--- src/rtl/mom_cap_trim_ctrl.sv ---
// -----------------------------------------------------------------------------
// mom_cap_trim_ctrl
//
// Successive-approximation trim controller for a binary-weighted MOM capacitor
// bank. A run tries each bit from MSB to LSB. For each bit it presents the
// trial code, waits SETTLE_CYC cycles for the analog path to settle, and then
// samples the comparator. CMP=1 means the bank is too large, so the trial bit
// is cleared. The final code is the largest code that does not exceed the
// target. The code saturates to all-zeros or all-ones at the ends of the range.
//
// A manual override (FORCE_EN) has priority over any run. It aborts the run
// without a DONE pulse and loads FORCE_CODE into CODE, with 1-cycle latency.
//
// Parameters
//   WIDTH      : number of trim bits (2..10)
//   SETTLE_CYC : analog settle cycles per trial (1..255)
//
// Ports
//   CLK        : clock; all state changes on the rising edge
//   RST        : synchronous active-high reset
//   START      : request a trim run (sampled only in IDLE)
//   CMP        : comparator, 1 = bank capacitance exceeds target
//   FORCE_EN   : manual override enable (aborts a run, wins over START)
//   FORCE_CODE : manual trim code
//   CODE       : registered trim code to the capacitor segment enables
//   BUSY       : high while a run is in progress (SET/SETTLE/SAMPLE/FINISH)
//   DONE       : one-cycle pulse in FINISH
//   DBG_STATE  : current FSM state (IDLE=0 SET=1 SETTLE=2 SAMPLE=3 FINISH=4)
//
// Handshake: START is a level that is sampled only while the FSM is in IDLE.
// There is no ready/ack signal. BUSY=1 means a START is dropped, not queued.
// DONE marks the single cycle in which CODE carries the new result.
// -----------------------------------------------------------------------------
module mom_cap_trim_ctrl #(
  parameter int WIDTH      = 6,
  parameter int SETTLE_CYC = 4
) (
  input  logic             CLK,
  input  logic             RST,
  input  logic             START,
  input  logic             CMP,
  input  logic             FORCE_EN,
  input  logic [WIDTH-1:0] FORCE_CODE,
  output logic [WIDTH-1:0] CODE,
  output logic             BUSY,
  output logic             DONE,
  output logic [2:0]       DBG_STATE
);

  localparam int IDX_W = (WIDTH > 1) ? $clog2(WIDTH) : 1;

  // Mid-scale reset code: MSB set, all other bits clear.
  localparam logic [WIDTH-1:0] MID_CODE  = {1'b1, {(WIDTH-1){1'b0}}};
  localparam logic [WIDTH-1:0] ONE_CODE  = {{(WIDTH-1){1'b0}}, 1'b1};
  localparam logic [IDX_W-1:0] TOP_IDX   = IDX_W'(WIDTH - 1);
  localparam logic [7:0]       SETTLE_LD = 8'(SETTLE_CYC);

  typedef enum logic [2:0] {
    IDLE   = 3'd0,
    SET    = 3'd1,
    SETTLE = 3'd2,
    SAMPLE = 3'd3,
    FINISH = 3'd4
  } state_t;

  state_t           state_q, state_d;
  logic [WIDTH-1:0] code_q, code_d;
  logic [7:0]       cnt_q, cnt_d;
  logic [IDX_W-1:0] idx_q, idx_d;

  // One-hot mask of the bit currently under trial.
  logic [WIDTH-1:0] trial_mask;

  // ---------------------------------------------------------------------------
  // State and datapath registers
  // ---------------------------------------------------------------------------
  always_ff @(posedge CLK) begin
    if (RST) begin
      state_q <= IDLE;
      code_q  <= MID_CODE;
      cnt_q   <= '0;
      idx_q   <= '0;
    end else begin
      state_q <= state_d;
      code_q  <= code_d;
      cnt_q   <= cnt_d;
      idx_q   <= idx_d;
    end
  end

  // ---------------------------------------------------------------------------
  // Next-state and datapath logic
  //
  // code_q is the result register and the trial register at the same time.
  // Bits above the index hold decided values. The bit at the index is the
  // trial bit. Bits below the index are zero. So in SET, CODE already equals
  // the result with the current bit set, and no separate result copy is
  // needed.
  // ---------------------------------------------------------------------------
  always_comb begin
    state_d    = state_q;
    code_d     = code_q;
    cnt_d      = cnt_q;
    idx_d      = idx_q;
    trial_mask = ONE_CODE << idx_q;

    unique case (state_q)
      IDLE: begin
        if (START) begin
          state_d = SET;
          idx_d   = TOP_IDX;
          // Cleared result with the MSB trial bit already applied.
          code_d  = MID_CODE;
        end
      end

      SET: begin
        state_d = SETTLE;
        cnt_d   = SETTLE_LD;
      end

      SETTLE: begin
        cnt_d = cnt_q - 8'd1;
        // The counter enters at SETTLE_CYC and leaves at 1, which gives
        // exactly SETTLE_CYC cycles in this state.
        if (cnt_q <= 8'd1) begin
          state_d = SAMPLE;
          cnt_d   = '0;
        end
      end

      SAMPLE: begin
        if (CMP) begin
          code_d = code_q & ~trial_mask;
        end
        if (idx_q != '0) begin
          idx_d   = idx_q - 1'b1;
          // The next lower bit becomes the new trial bit.
          code_d  = code_d | (trial_mask >> 1);
          state_d = SET;
        end else begin
          state_d = FINISH;
        end
      end

      FINISH: begin
        state_d = IDLE;
      end

      default: begin
        state_d = IDLE;
      end
    endcase

    // The override beats both START and any run in progress. Because DONE is
    // decoded from FINISH, moving straight to IDLE also suppresses the pulse.
    if (FORCE_EN) begin
      state_d = IDLE;
      code_d  = FORCE_CODE;
      cnt_d   = '0;
      idx_d   = '0;
    end
  end

  // ---------------------------------------------------------------------------
  // Outputs (all decoded from registered state)
  // ---------------------------------------------------------------------------
  assign CODE      = code_q;
  assign BUSY      = (state_q != IDLE);
  assign DONE      = (state_q == FINISH);
  assign DBG_STATE = state_q;

endmodule
--- config.mk ---
export PLATFORM = asap7
export DESIGN_NAME = mom_cap_trim_ctrl
export DESIGN_NICKNAME = d
export VERILOG_FILES = /design/src/rtl/mom_cap_trim_ctrl.sv
export SDC_FILE = /design/constraint.sdc
export NUM_CORES = 1
export LEC_CHECK = 0
export ABC_CLOCK_PERIOD_IN_PS = 300
export BUFFER_PORTS_ARGS = -buffer_cell BUFx2_ASAP7_75t_R
export CAP_MARGIN = 40
export CORE_MARGIN = 1.2
export CORE_UTILIZATION = 45
export CORNER = WC
export CTS_BUF_LIST = BUFx2_ASAP7_75t_R BUFx4_ASAP7_75t_R BUFx8_ASAP7_75t_R
export DETAILED_ROUTE_END_ITERATION = 10
export PLACE_DENSITY = 0.8
export REMOVE_ABC_BUFFERS = 1
export SLEW_MARGIN = 10
export SYNTH_ARGS = -nofsm -noshare
export SYNTH_HDL_FRONTEND = slang
export SYNTH_SLANG_ARGS = --single-unit
--- constraint.sdc ---
# times in ps, capacitances in fF
create_clock -name CLK -period 300 [get_ports CLK]
set_input_delay 60 -clock CLK [delete_from_list [all_inputs] [get_ports CLK]]
set_output_delay 60 -clock CLK [all_outputs]
set_load 10 [all_outputs]
# Yosys cells after proc, flatten, opt, wreduce, memory -nomap -nowiden
# Index checks and enable logic that the tools add are counted.
classes:
  n_addsub: 2
  n_lt_le_gt_ge: 1
  n_eq_ne: 8
  n_shift: 1
  mux: 15
  bitwise_logic: 3
  reduce_logical: 10
ops:
  columns: ["cell", "n"]
  rows:
  - ["$mux W6", 5]
  - ["$pmux W8 S2", 1]
  - ["$mux W3", 5]
  - ["$pmux W3 S4", 1]
  - ["$pmux W6 S2", 1]
  - ["$reduce_bool A3 Y1", 3]
  - ["$le A8 B1 Y1 const B", 1]
  - ["$mux W8", 1]
  - ["$sub A8 B1 Y8 const B", 1]
  - ["$and A6 B6 Y6", 1]
  - ["$eq A3 B2 Y1 const B", 2]
  - ["$ne A2 B2 Y1 const B", 3]
  - ["$not A6 Y6", 1]
  - ["$or A6 B5 Y6", 1]
  - ["$pmux W3 S2", 1]
  - ["$shl A1 B3 Y6 const A", 1]
  - ["$reduce_and A2 Y1", 2]
  - ["$reduce_bool A2 Y1", 2]
  - ["$eq A3 B1 Y1 const B", 1]
  - ["$eq A3 B3 Y1 const B", 1]
  - ["$logic_not A3 Y1", 1]
  - ["$ne A3 B3 Y1 const B", 1]
  - ["$reduce_and A3 Y1", 1]
  - ["$sub A3 B1 Y3 const B", 1]
  - ["$reduce_or A2 Y1", 1]
word_totals:
  reg_bits: 20
  in_bits: 11

# Longest topological paths before layout
# Gate-level depths: netlist (run 1).
depth:
  ltp_word: 9
  ltp_mapped: 6
  ltp_nobuf: 4

# Least setup slack after synthesis (run 1)
# Ideal clock, no wire load.
synth_path:
  path_type: "flip-flop to flip-flop"
  start: "reg state_q[2] (netlist: DBG_STATE[2])"
  end: "reg state_q[0] (netlist: DBG_STATE[0])"
  setup_ps: 30.0
  arrival_time_ps: 360.7
  required_time_ps: 270.0
  slack_ps: -90.7
  stages_incl_launch_ff: 5
  n_path_buf: 1
  period_less_slack_ps: 390.7
  path_cell_list: "DFFHQNx1 -> BUFx2 -> NAND3x1 -> OR2x2 -> AND5x1"
synth_via:
  elab_chain_cells: 3
synth_rtl:
  columns: ["element", "line_no", "text"]
  rows:
  - ["from (decl)", "66", "state_t state_q, state_d;"]
  - ["from (signal assigned)", "84", "state_q <= state_d;"]
  - ["$eq A3 B2 Y1 / $logic_not A3 Y1 (equally long branches)", "107", "unique case (state_q)"]
  - ["$ne A2 B2 Y1 (no source line)", null, null]
  - ["$reduce_and A2 Y1 (no source line)", null, null]
# Several ways; a longest one is shown, not always the timed one.
# A chain may end at the register's enable or synchronous reset.

# Final worst setup path (run 1)
layout_path:
  start: "reg state_q[2] (netlist: DBG_STATE[2])"
  end: "out BUSY"
layout_via:
  elab_chain_cells: 1
layout_rtl:
  columns: ["element", "line_no", "text"]
  rows:
  - ["$reduce_bool A3 Y1", "169", "assign BUSY = (state_q != IDLE);"]
  - ["to (decl)", "45", "output logic BUSY,"]
# No other way between the ends.

==> run summary, run 1 <==
RUN STATUS
----------------------------------------------------------------------------------------
Status                                                                      finished with violations
Violated checks                                                             setup timing

CLOCK TREE
----------------------------------------------------------------------------------------
Clock slew at the register clock pins of the worst setup and hold paths            60 ps
Clk Tree Root Cell                                                          BUFx2_ASAP7_75t_R
Maximum buffer depth of the clock tree                                                 2
CTS tree                                                                            done
Maximum level of the CTS H-tree                                                        1
Number of buffers added by the clock tree synthesis step                               3
CTS sink cnt                                                                          20
Latest clock arrival within the worst-skew pair                                    72 ps
Hold bufs inserted after CTS                                                           0

TIMING
----------------------------------------------------------------------------------------
Worst path setup slack after routing                                            -64.8 ps
Pin slew with the least headroom to its limit                                    89.2 ps
Number of hold violations in the final report                                          0
Setup TNS after final layout                                                    -1060 ps
Post-layout minimum cycle time                                                    365 ps
Unrepaired setup endpoints after global routing                                     true
Highest attainable clock frequency                                              2.74 GHz
Max-slew headroom                                                                  0.721
Number of setup violations in the final report                                        25
Fin Clk Skew                                                                     6.69 ps
Portion of the clock cycle consumed by the worst path in the final layout           1.22
Slew Limit Fails                                                                       0

DRT
----------------------------------------------------------------------------------------
M4 routed WL                                                                       42 um
Wirelength per Cell                                                              1.71 um
Number of remaining DRC errors                                                         0
Violation count after the first detailed-routing iteration                            53
Via density per instance                                                            6.39
Pre-antenna DRT Iters                                                                  3
Antenna-violating nets left                                                            0
Number of vias after detailed routing                                               1604
Final Routed Wirelength                                                           428 um
Routed length on M2                                                               140 um
Wire length on M3                                                                 228 um

FINAL LAYOUT
----------------------------------------------------------------------------------------
Fraction of the core area covered by cells at the end of the flow                  0.676
Number of antenna diodes                                                               0
Synthesis-to-finish area growth                                                    41.2%
Proportion of layout cells with a drive suffix above 1                             0.536
Register area                                                                  5.83 um^2
Final standard cell area without fillers                                       24.9 um^2
# nets final                                                                         219
Area taken by multi-input logic gates                                          10.2 um^2
Number of filler cells placed in the layout                                          172

GLOBAL ROUTING
----------------------------------------------------------------------------------------
Overall fraction of global-route tracks in use                                    0.0657
Remaining global-route overflow                                                        0
First-pass GRT wire length                                                        655 um
Via count of the first global-routing pass                                          1518
Largest net degree at the start of global routing                                     13

SYNTH
----------------------------------------------------------------------------------------
Top post-synthesis cells by area                                            DFFHQNx1_ASAP7_75t_R (33%), AND4x1_ASAP7_75t_R (5.8%), INVx1_ASAP7_75t_R (5.5%)
Synth unique cells                                                                    32
Mean Syn Cell Area                                                            0.119 um^2
Syn Inst Count                                                                       148
Most instantiated flip-flop cell in the synthesis netlist                   DFFHQNx1_ASAP7_75t_R
Synth Cell Area                                                                17.7 um^2
Fraction of post-synthesis cell area in the top cell type by area                  0.330
Total of warnings raised by yosys                                                      1
Post-synthesis async set-or-reset flop share                                           0
Flop and latch count out of synthesis                                                 20
Most frequent cells after synthesis                                         INVx1_ASAP7_75t_R (22), DFFHQNx1_ASAP7_75t_R (20), AND4x1_ASAP7_75t_R (10)
Sequential area share after synthesis                                              0.330
Synth area leader                                                           DFFHQNx1_ASAP7_75t_R
Library cell with the highest instance count after synthesis                INVx1_ASAP7_75t_R

PLACED DESIGN
----------------------------------------------------------------------------------------
Dpl ws                                                                          -35.2 ps
Routability cong.                                                                  0.494
Number of buffers added on ports                                                      21
Detailed-placement wirelength estimate                                            298 um
Cell area after placement                                                      21.8 um^2

PWR
----------------------------------------------------------------------------------------
Power after layout                                                            0.000127 W
Worst IR Drop VDD                                                                1830 uV
Power per standard cell area                                                5080 nW/um^2
Leakage power                                                                     398 nW

FLOORPLANNING
----------------------------------------------------------------------------------------
Area of the die                                                                75.0 um^2
Core Region                                                                    36.9 um^2
Die H                                                                            8.66 um
Effective utilization at floorplan                                                 0.479
Die outline width                                                                8.66 um
Site Rows                                                                             22
I/O Pins                                                                              22

WORST SETUP PATH
----------------------------------------------------------------------------------------
Worst Setup End Kind                                                          output pin
Required time at the worst-slack endpoint                                         240 ps
Maximum fanout along the worst path                                                    4
Category of the critical setup timing path                                    reg -> out
Startpoint type of the worst setup path                                             flop
Arrival time of data at the critical path endpoint                                305 ps

WORST HOLD PATH
----------------------------------------------------------------------------------------
Type of the tightest min-delay check                                           in -> reg

JOB
----------------------------------------------------------------------------------------
Maxcap violations                                                                      0

critical path, cell delays in order (launching register included):
cell and delay (ps):
DFFHQNx1_ASAP7_75t_R 112, BUFx3_ASAP7_75t_R 49, NAND3x2_ASAP7_75t_R 30, BUFx6f_ASAP7_75t_R 40
flip-flops by register name (all words and copies together) (netlist names):
| name | count |
|---|---|
| DBG_STATE | 3 |
| idx_q | 3 |
| CODE | 6 |
| cnt_q | 8 |
layer usage:
metal	share of wire	track usage	vias to the layer above
M5	0.040	0.0242	0
M7	0	0	-
M3	0.53	0.136	115
M2	0.33	0.137	827
M6	0	0	0
M1	-	-	641
M4	0.098	0.0200	21
layout by cell type (no fill, tap or decap), types with 2 or more instances in the layout:
cell,netlist,layout
AND4x1_ASAP7_75t_R,10,10
OA211x2_ASAP7_75t_R,7,7
NAND2x2_ASAP7_75t_R,0,2
OR4x1_ASAP7_75t_R,2,2
AND2x2_ASAP7_75t_R,8,8
AO32x1_ASAP7_75t_R,6,6
AND5x1_ASAP7_75t_R,4,4
BUFx2_ASAP7_75t_R,9,43
AOI21x1_ASAP7_75t_R,2,2
INVx1_ASAP7_75t_R,22,21
AND3x1_ASAP7_75t_R,6,5
XNOR2x2_ASAP7_75t_R,2,2
DFFHQNx1_ASAP7_75t_R,20,20
INVx3_ASAP7_75t_R,1,2
NOR2x1_ASAP7_75t_R,7,6
OR3x1_ASAP7_75t_R,3,3
BUFx6f_ASAP7_75t_R,1,13
OR2x2_ASAP7_75t_R,2,2
AO21x1_ASAP7_75t_R,7,7
BUFx3_ASAP7_75t_R,2,13
OA31x2_ASAP7_75t_R,2,2
OA21x2_ASAP7_75t_R,7,7
AO221x1_ASAP7_75t_R,2,2
NAND2x1_ASAP7_75t_R,7,5
area by class of cell:
cell class | instances | share of cell area
clock buffer | 3 | 0.00877
clock inverter | 1 | 0.00292
inverter | 24 | 0.0456
multi-input combinational | 92 | 0.408
sequential | 20 | 0.234
tap | 44 | 0.0515
timing repair buffer | 67 | 0.249
metrics by stage:
stage	hold slack, ps	cells
finish	14.2	251
global route	12.5	251
CTS	14.9	243
detailed placement	103	230
global placement	99.7	230
floorplan	68.8	136
worst paths after layout:
kind         cells after the start  endpoint  slack [ps]         start
max                              3      BUSY         -65  DBG_STATE[2]
min                              2   CODE[5]          14           RST
max reg2reg                      6  idx_q[1]         -57  DBG_STATE[2]
min reg2reg                      2   CODE[1]         102       CODE[1]
cells by family (layout without fill, tap and decap cells):
group,Yosys count,in the layout,share of synthesized area
AND/OR/NAND/NOR,53,53,0.287
flip-flops,20,20,0.330
XOR/XNOR,3,3,0.0273
buffers and inverters,36,95,0.117
AO/OA/AOI/OAI,36,36,0.238
where the power goes:
| group | internal [W] | switching [W] | total [W] |
|---|---|---|---|
| sequential | 0.0000634 | 0.000000891 | 0.0000644 |
| combinational | 0.0000147 | 0.0000167 | 0.0000318 |
| clock | 0.00000929 | 0.0000211 | 0.0000304 |
timing repair:
action | 4_1_cts | 5_1_grt
cloned | 0 | 0
pin swaps | 6 | 9
setup buffers | 9 | 8
resized for setup | 33 | 18
endpoints found under the setup margin | 27 | 29
Power figures use the tool's default switching activity.
==> run 2: changes to the inputs <==
--- a/config.mk
+++ b/config.mk
@@ -9,12 +9,11 @@
 export BUFFER_PORTS_ARGS = -buffer_cell BUFx2_ASAP7_75t_R
 export CAP_MARGIN = 40
 export CORE_MARGIN = 1.2
-export CORE_UTILIZATION = 45
+export CORE_UTILIZATION = 50
 export CORNER = WC
 export CTS_BUF_LIST = BUFx2_ASAP7_75t_R BUFx4_ASAP7_75t_R BUFx8_ASAP7_75t_R
 export DETAILED_ROUTE_END_ITERATION = 10
-export PLACE_DENSITY = 0.8
-export REMOVE_ABC_BUFFERS = 1
+export PLACE_DENSITY = 0.86
 export SLEW_MARGIN = 10
 export SYNTH_ARGS = -nofsm -noshare
 export SYNTH_HDL_FRONTEND = slang
==> run summary, run 2 (same netlist as run 1, synthesis figures left out) <==
RUN STATUS
----------------------------------------------------------------------------------------
Status                                                                      finished with violations   unchanged
Violated checks                                                             setup timing   unchanged

FINAL LAYOUT
----------------------------------------------------------------------------------------
Most frequent standard cell in the layout excluding fill and tap cells      BUFx2_ASAP7_75t_R   unchanged
Fin cells                                                                            246   was 251
Fraction of the core area covered by cells at the end of the flow                  0.767   was 0.676
Proportion of layout cells with a drive suffix above 1                             0.534   was 0.536
Final standard cell area without fillers                                       25.6 um^2   was 24.9 um^2
Synthesis-to-finish area growth                                                    44.9%   was 41.2%
Commonest non-fill, non-tap cells in the layout                             BUFx2_ASAP7_75t_R (37), INVx1_ASAP7_75t_R (21), DFFHQNx1_ASAP7_75t_R (20), BUFx3_ASAP7_75t_R (14), BUFx6f_ASAP7_75t_R (12)   was BUFx2_ASAP7_75t_R (43), INVx1_ASAP7_75t_R (21), DFFHQNx1_ASAP7_75t_R (20), BUFx6f_ASAP7_75t_R (13), BUFx3_ASAP7_75t_R (13)
Number of antenna diodes                                                               0   unchanged
Largest register FFs                                                                   8   unchanged
Register with the most flip-flops                                                  cnt_q   unchanged
# nets final                                                                         216   was 219

TIMING
----------------------------------------------------------------------------------------
Worst path setup slack after routing                                            -76.0 ps   was -64.8 ps
Pin slew with the least headroom to its limit                                    92.5 ps   was 89.2 ps
Unrepaired setup endpoints after global routing                                     true   unchanged
Portion of the clock cycle consumed by the worst path in the final layout           1.25   was 1.22
Number of hold violations in the final report                                          0   unchanged
Slew Limit Fails                                                                       0   unchanged
Number of setup violations in the final report                                        25   unchanged
Fin Clk Skew                                                                     7.43 ps   was 6.69 ps
Max-slew headroom                                                                  0.711   was 0.721
Post-layout minimum cycle time                                                    376 ps   was 365 ps
Worst hold slack after final layout                                              15.3 ps   was 14.2 ps
Highest attainable clock frequency                                              2.66 GHz   was 2.74 GHz

PLACED DESIGN
----------------------------------------------------------------------------------------
Dpl ws                                                                          -28.0 ps   was -35.2 ps
Placed Cells                                                                         232   was 230
Cell area after placement                                                      22.6 um^2   was 21.8 um^2
Detailed-placement wirelength estimate                                            311 um   was 298 um
Routability cong.                                                                  0.494   about the same
Number of buffers added on ports                                                      21   unchanged

FLOORPLANNING
----------------------------------------------------------------------------------------
Effective utilization at floorplan                                                 0.529   was 0.479
Site Rows                                                                             21   was 22
Die H                                                                            8.34 um   was 8.66 um
Area of the die                                                                69.6 um^2   was 75.0 um^2
I/O Pins                                                                              22   unchanged
Core Region                                                                    33.4 um^2   was 36.9 um^2
Die outline width                                                                8.34 um   was 8.66 um

GLOBAL ROUTING
----------------------------------------------------------------------------------------
Largest net degree at the start of global routing                                     12   was 13
Remaining global-route overflow                                                        0   unchanged
First-pass GRT wire length                                                        727 um   was 655 um
Via count of the first global-routing pass                                          1614   was 1518
Overall fraction of global-route tracks in use                                    0.0827   was 0.0657

PWR
----------------------------------------------------------------------------------------
Power per standard cell area                                                5270 nW/um^2   was 5080 nW/um^2
Design internal power                                                        0.0000952 W   was 0.0000874 W
Worst IR Drop VDD                                                                4390 uV   was 1830 uV
Reg power frac                                                                     0.477   was 0.509
Switching pwr                                                                0.0000393 W   was 0.0000388 W
Share of power burned in the clock network                                         0.279   was 0.240
Logic gate share of total power                                                    0.244   was 0.251
Switching part of the total                                                        0.291   was 0.306
Leakage power                                                                     431 nW   was 398 nW

CLOCK TREE
----------------------------------------------------------------------------------------
Clk Tree Root Cell                                                          BUFx2_ASAP7_75t_R   unchanged
Number of buffers added by the clock tree synthesis step                               3   unchanged
Hold bufs inserted after CTS                                                           0   unchanged
CTS sink cnt                                                                          20   unchanged
CTS tree                                                                            done   unchanged
Maximum level of the CTS H-tree                                                        1   unchanged
Clock slew at the register clock pins of the worst setup and hold paths            56 ps   was 60 ps
Latest clock arrival within the worst-skew pair                                    73 ps   was 72 ps
Maximum buffer depth of the clock tree                                                 2   unchanged

DRT
----------------------------------------------------------------------------------------
Wirelength per Cell                                                              2.16 um   was 1.71 um
Via density per instance                                                            7.15   was 6.39
Antenna-violating nets left                                                            0   unchanged
Pre-antenna DRT Iters                                                                  3   unchanged
Violation count after the first detailed-routing iteration                            33   was 53
Number of vias after detailed routing                                               1758   was 1604
Number of remaining DRC errors                                                         0   unchanged
Final Routed Wirelength                                                           532 um   was 428 um

WORST SETUP PATH
----------------------------------------------------------------------------------------
Arrival time of data at the critical path endpoint                                454 ps   was 305 ps
Required time at the worst-slack endpoint                                         378 ps   was 240 ps
Category of the critical setup timing path                                    reg -> reg   was reg -> out
Worst Setup End Kind                                                                flop   was output pin
Worst r2r path cells                                                                   6   unchanged
Startpoint type of the worst setup path                                             flop   unchanged
Maximum fanout along the worst path                                                    4   unchanged

WORST HOLD PATH
----------------------------------------------------------------------------------------
Type of the tightest min-delay check                                           in -> reg   unchanged
Hold-critical path depth                                                               2   unchanged

SYNTH
----------------------------------------------------------------------------------------
Net Count, Synth                                                                     159

JOB
----------------------------------------------------------------------------------------
Maxcap violations                                                                      0   unchanged

[run 2: cell types whose count changed in the layout (fill, tap and decap cells not counted), moves of 2 or more]
cell and delta:
AND3x1_ASAP7_75t_R -2, AND3x4_ASAP7_75t_R +3, BUFx12f_ASAP7_75t_R +3, BUFx2_ASAP7_75t_R -6
[run 2: what timing repair did]
item	4_1_cts	5_1_grt
setup buffers	8	3
pin swaps	3	9
setup endpoints to repair	24	30
resized for setup	27	24
[run 2: layer usage]
layer	part of all wire	routed length [um]	GRT usage	up-vias
M3	0.52	277	0.184	157
M5	0.062	33	0.0373	0
M4	0.098	52	0.0162	27
M2	0.32	168	0.162	939
M7	0	0	0	-
M6	0	0	0	0
M1	-	-	-	635
[run 2: power groups by stage]
stage	clock [W]	sequential [W]	combinational [W]
2_1_floorplan	0	0.0000670	0.0000198
3_3_place_gp	0	0.0000668	0.0000275
3_5_place_dp	0	0.0000668	0.0000279
4_1_cts	0.0000364	0.0000642	0.0000305
5_1_grt	0.0000386	0.0000644	0.0000339
6_report	0.0000376	0.0000643	0.0000330
[run 2: cell type report]
class | count | area [um^2]
Multi-Input combinational cell | 92 | 10.5
Fill cell | 121 | 7.79
Timing Repair Buffer | 64 | 6.50
Sequential cell | 20 | 5.83
Tap cell | 42 | 1.22
Inverter | 24 | 1.18
Clock buffer | 4 | 0.394
[run 2: final timing paths]
kind                startpoint      end  slack (ps)
hold reg to reg        CODE[1]  CODE[1]         102
hold / removal             RST  CODE[5]          15
setup / recovery  DBG_STATE[2]  CODE[0]         -76
setup reg to reg  DBG_STATE[2]  CODE[0]         -76
[run 2: stage by stage]
stage	total power [W]	TNS (ps)
final	0.000135	-1329
after floorplan	0.0000868	-503
after global placement	0.0000942	-196
after global routing	0.000137	-1395
after CTS	0.000131	-1171
after detailed placement	0.0000947	-304
[run 2: worst max-delay path, cell delays in order (launching register included)]
cell and delay [ps]:
DFFHQNx1_ASAP7_75t_R 117, BUFx3_ASAP7_75t_R 45, BUFx3_ASAP7_75t_R 26, AND4x2_ASAP7_75t_R 59
NOR2x1_ASAP7_75t_R 31, OA211x2_ASAP7_75t_R 65, OA31x2_ASAP7_75t_R 39
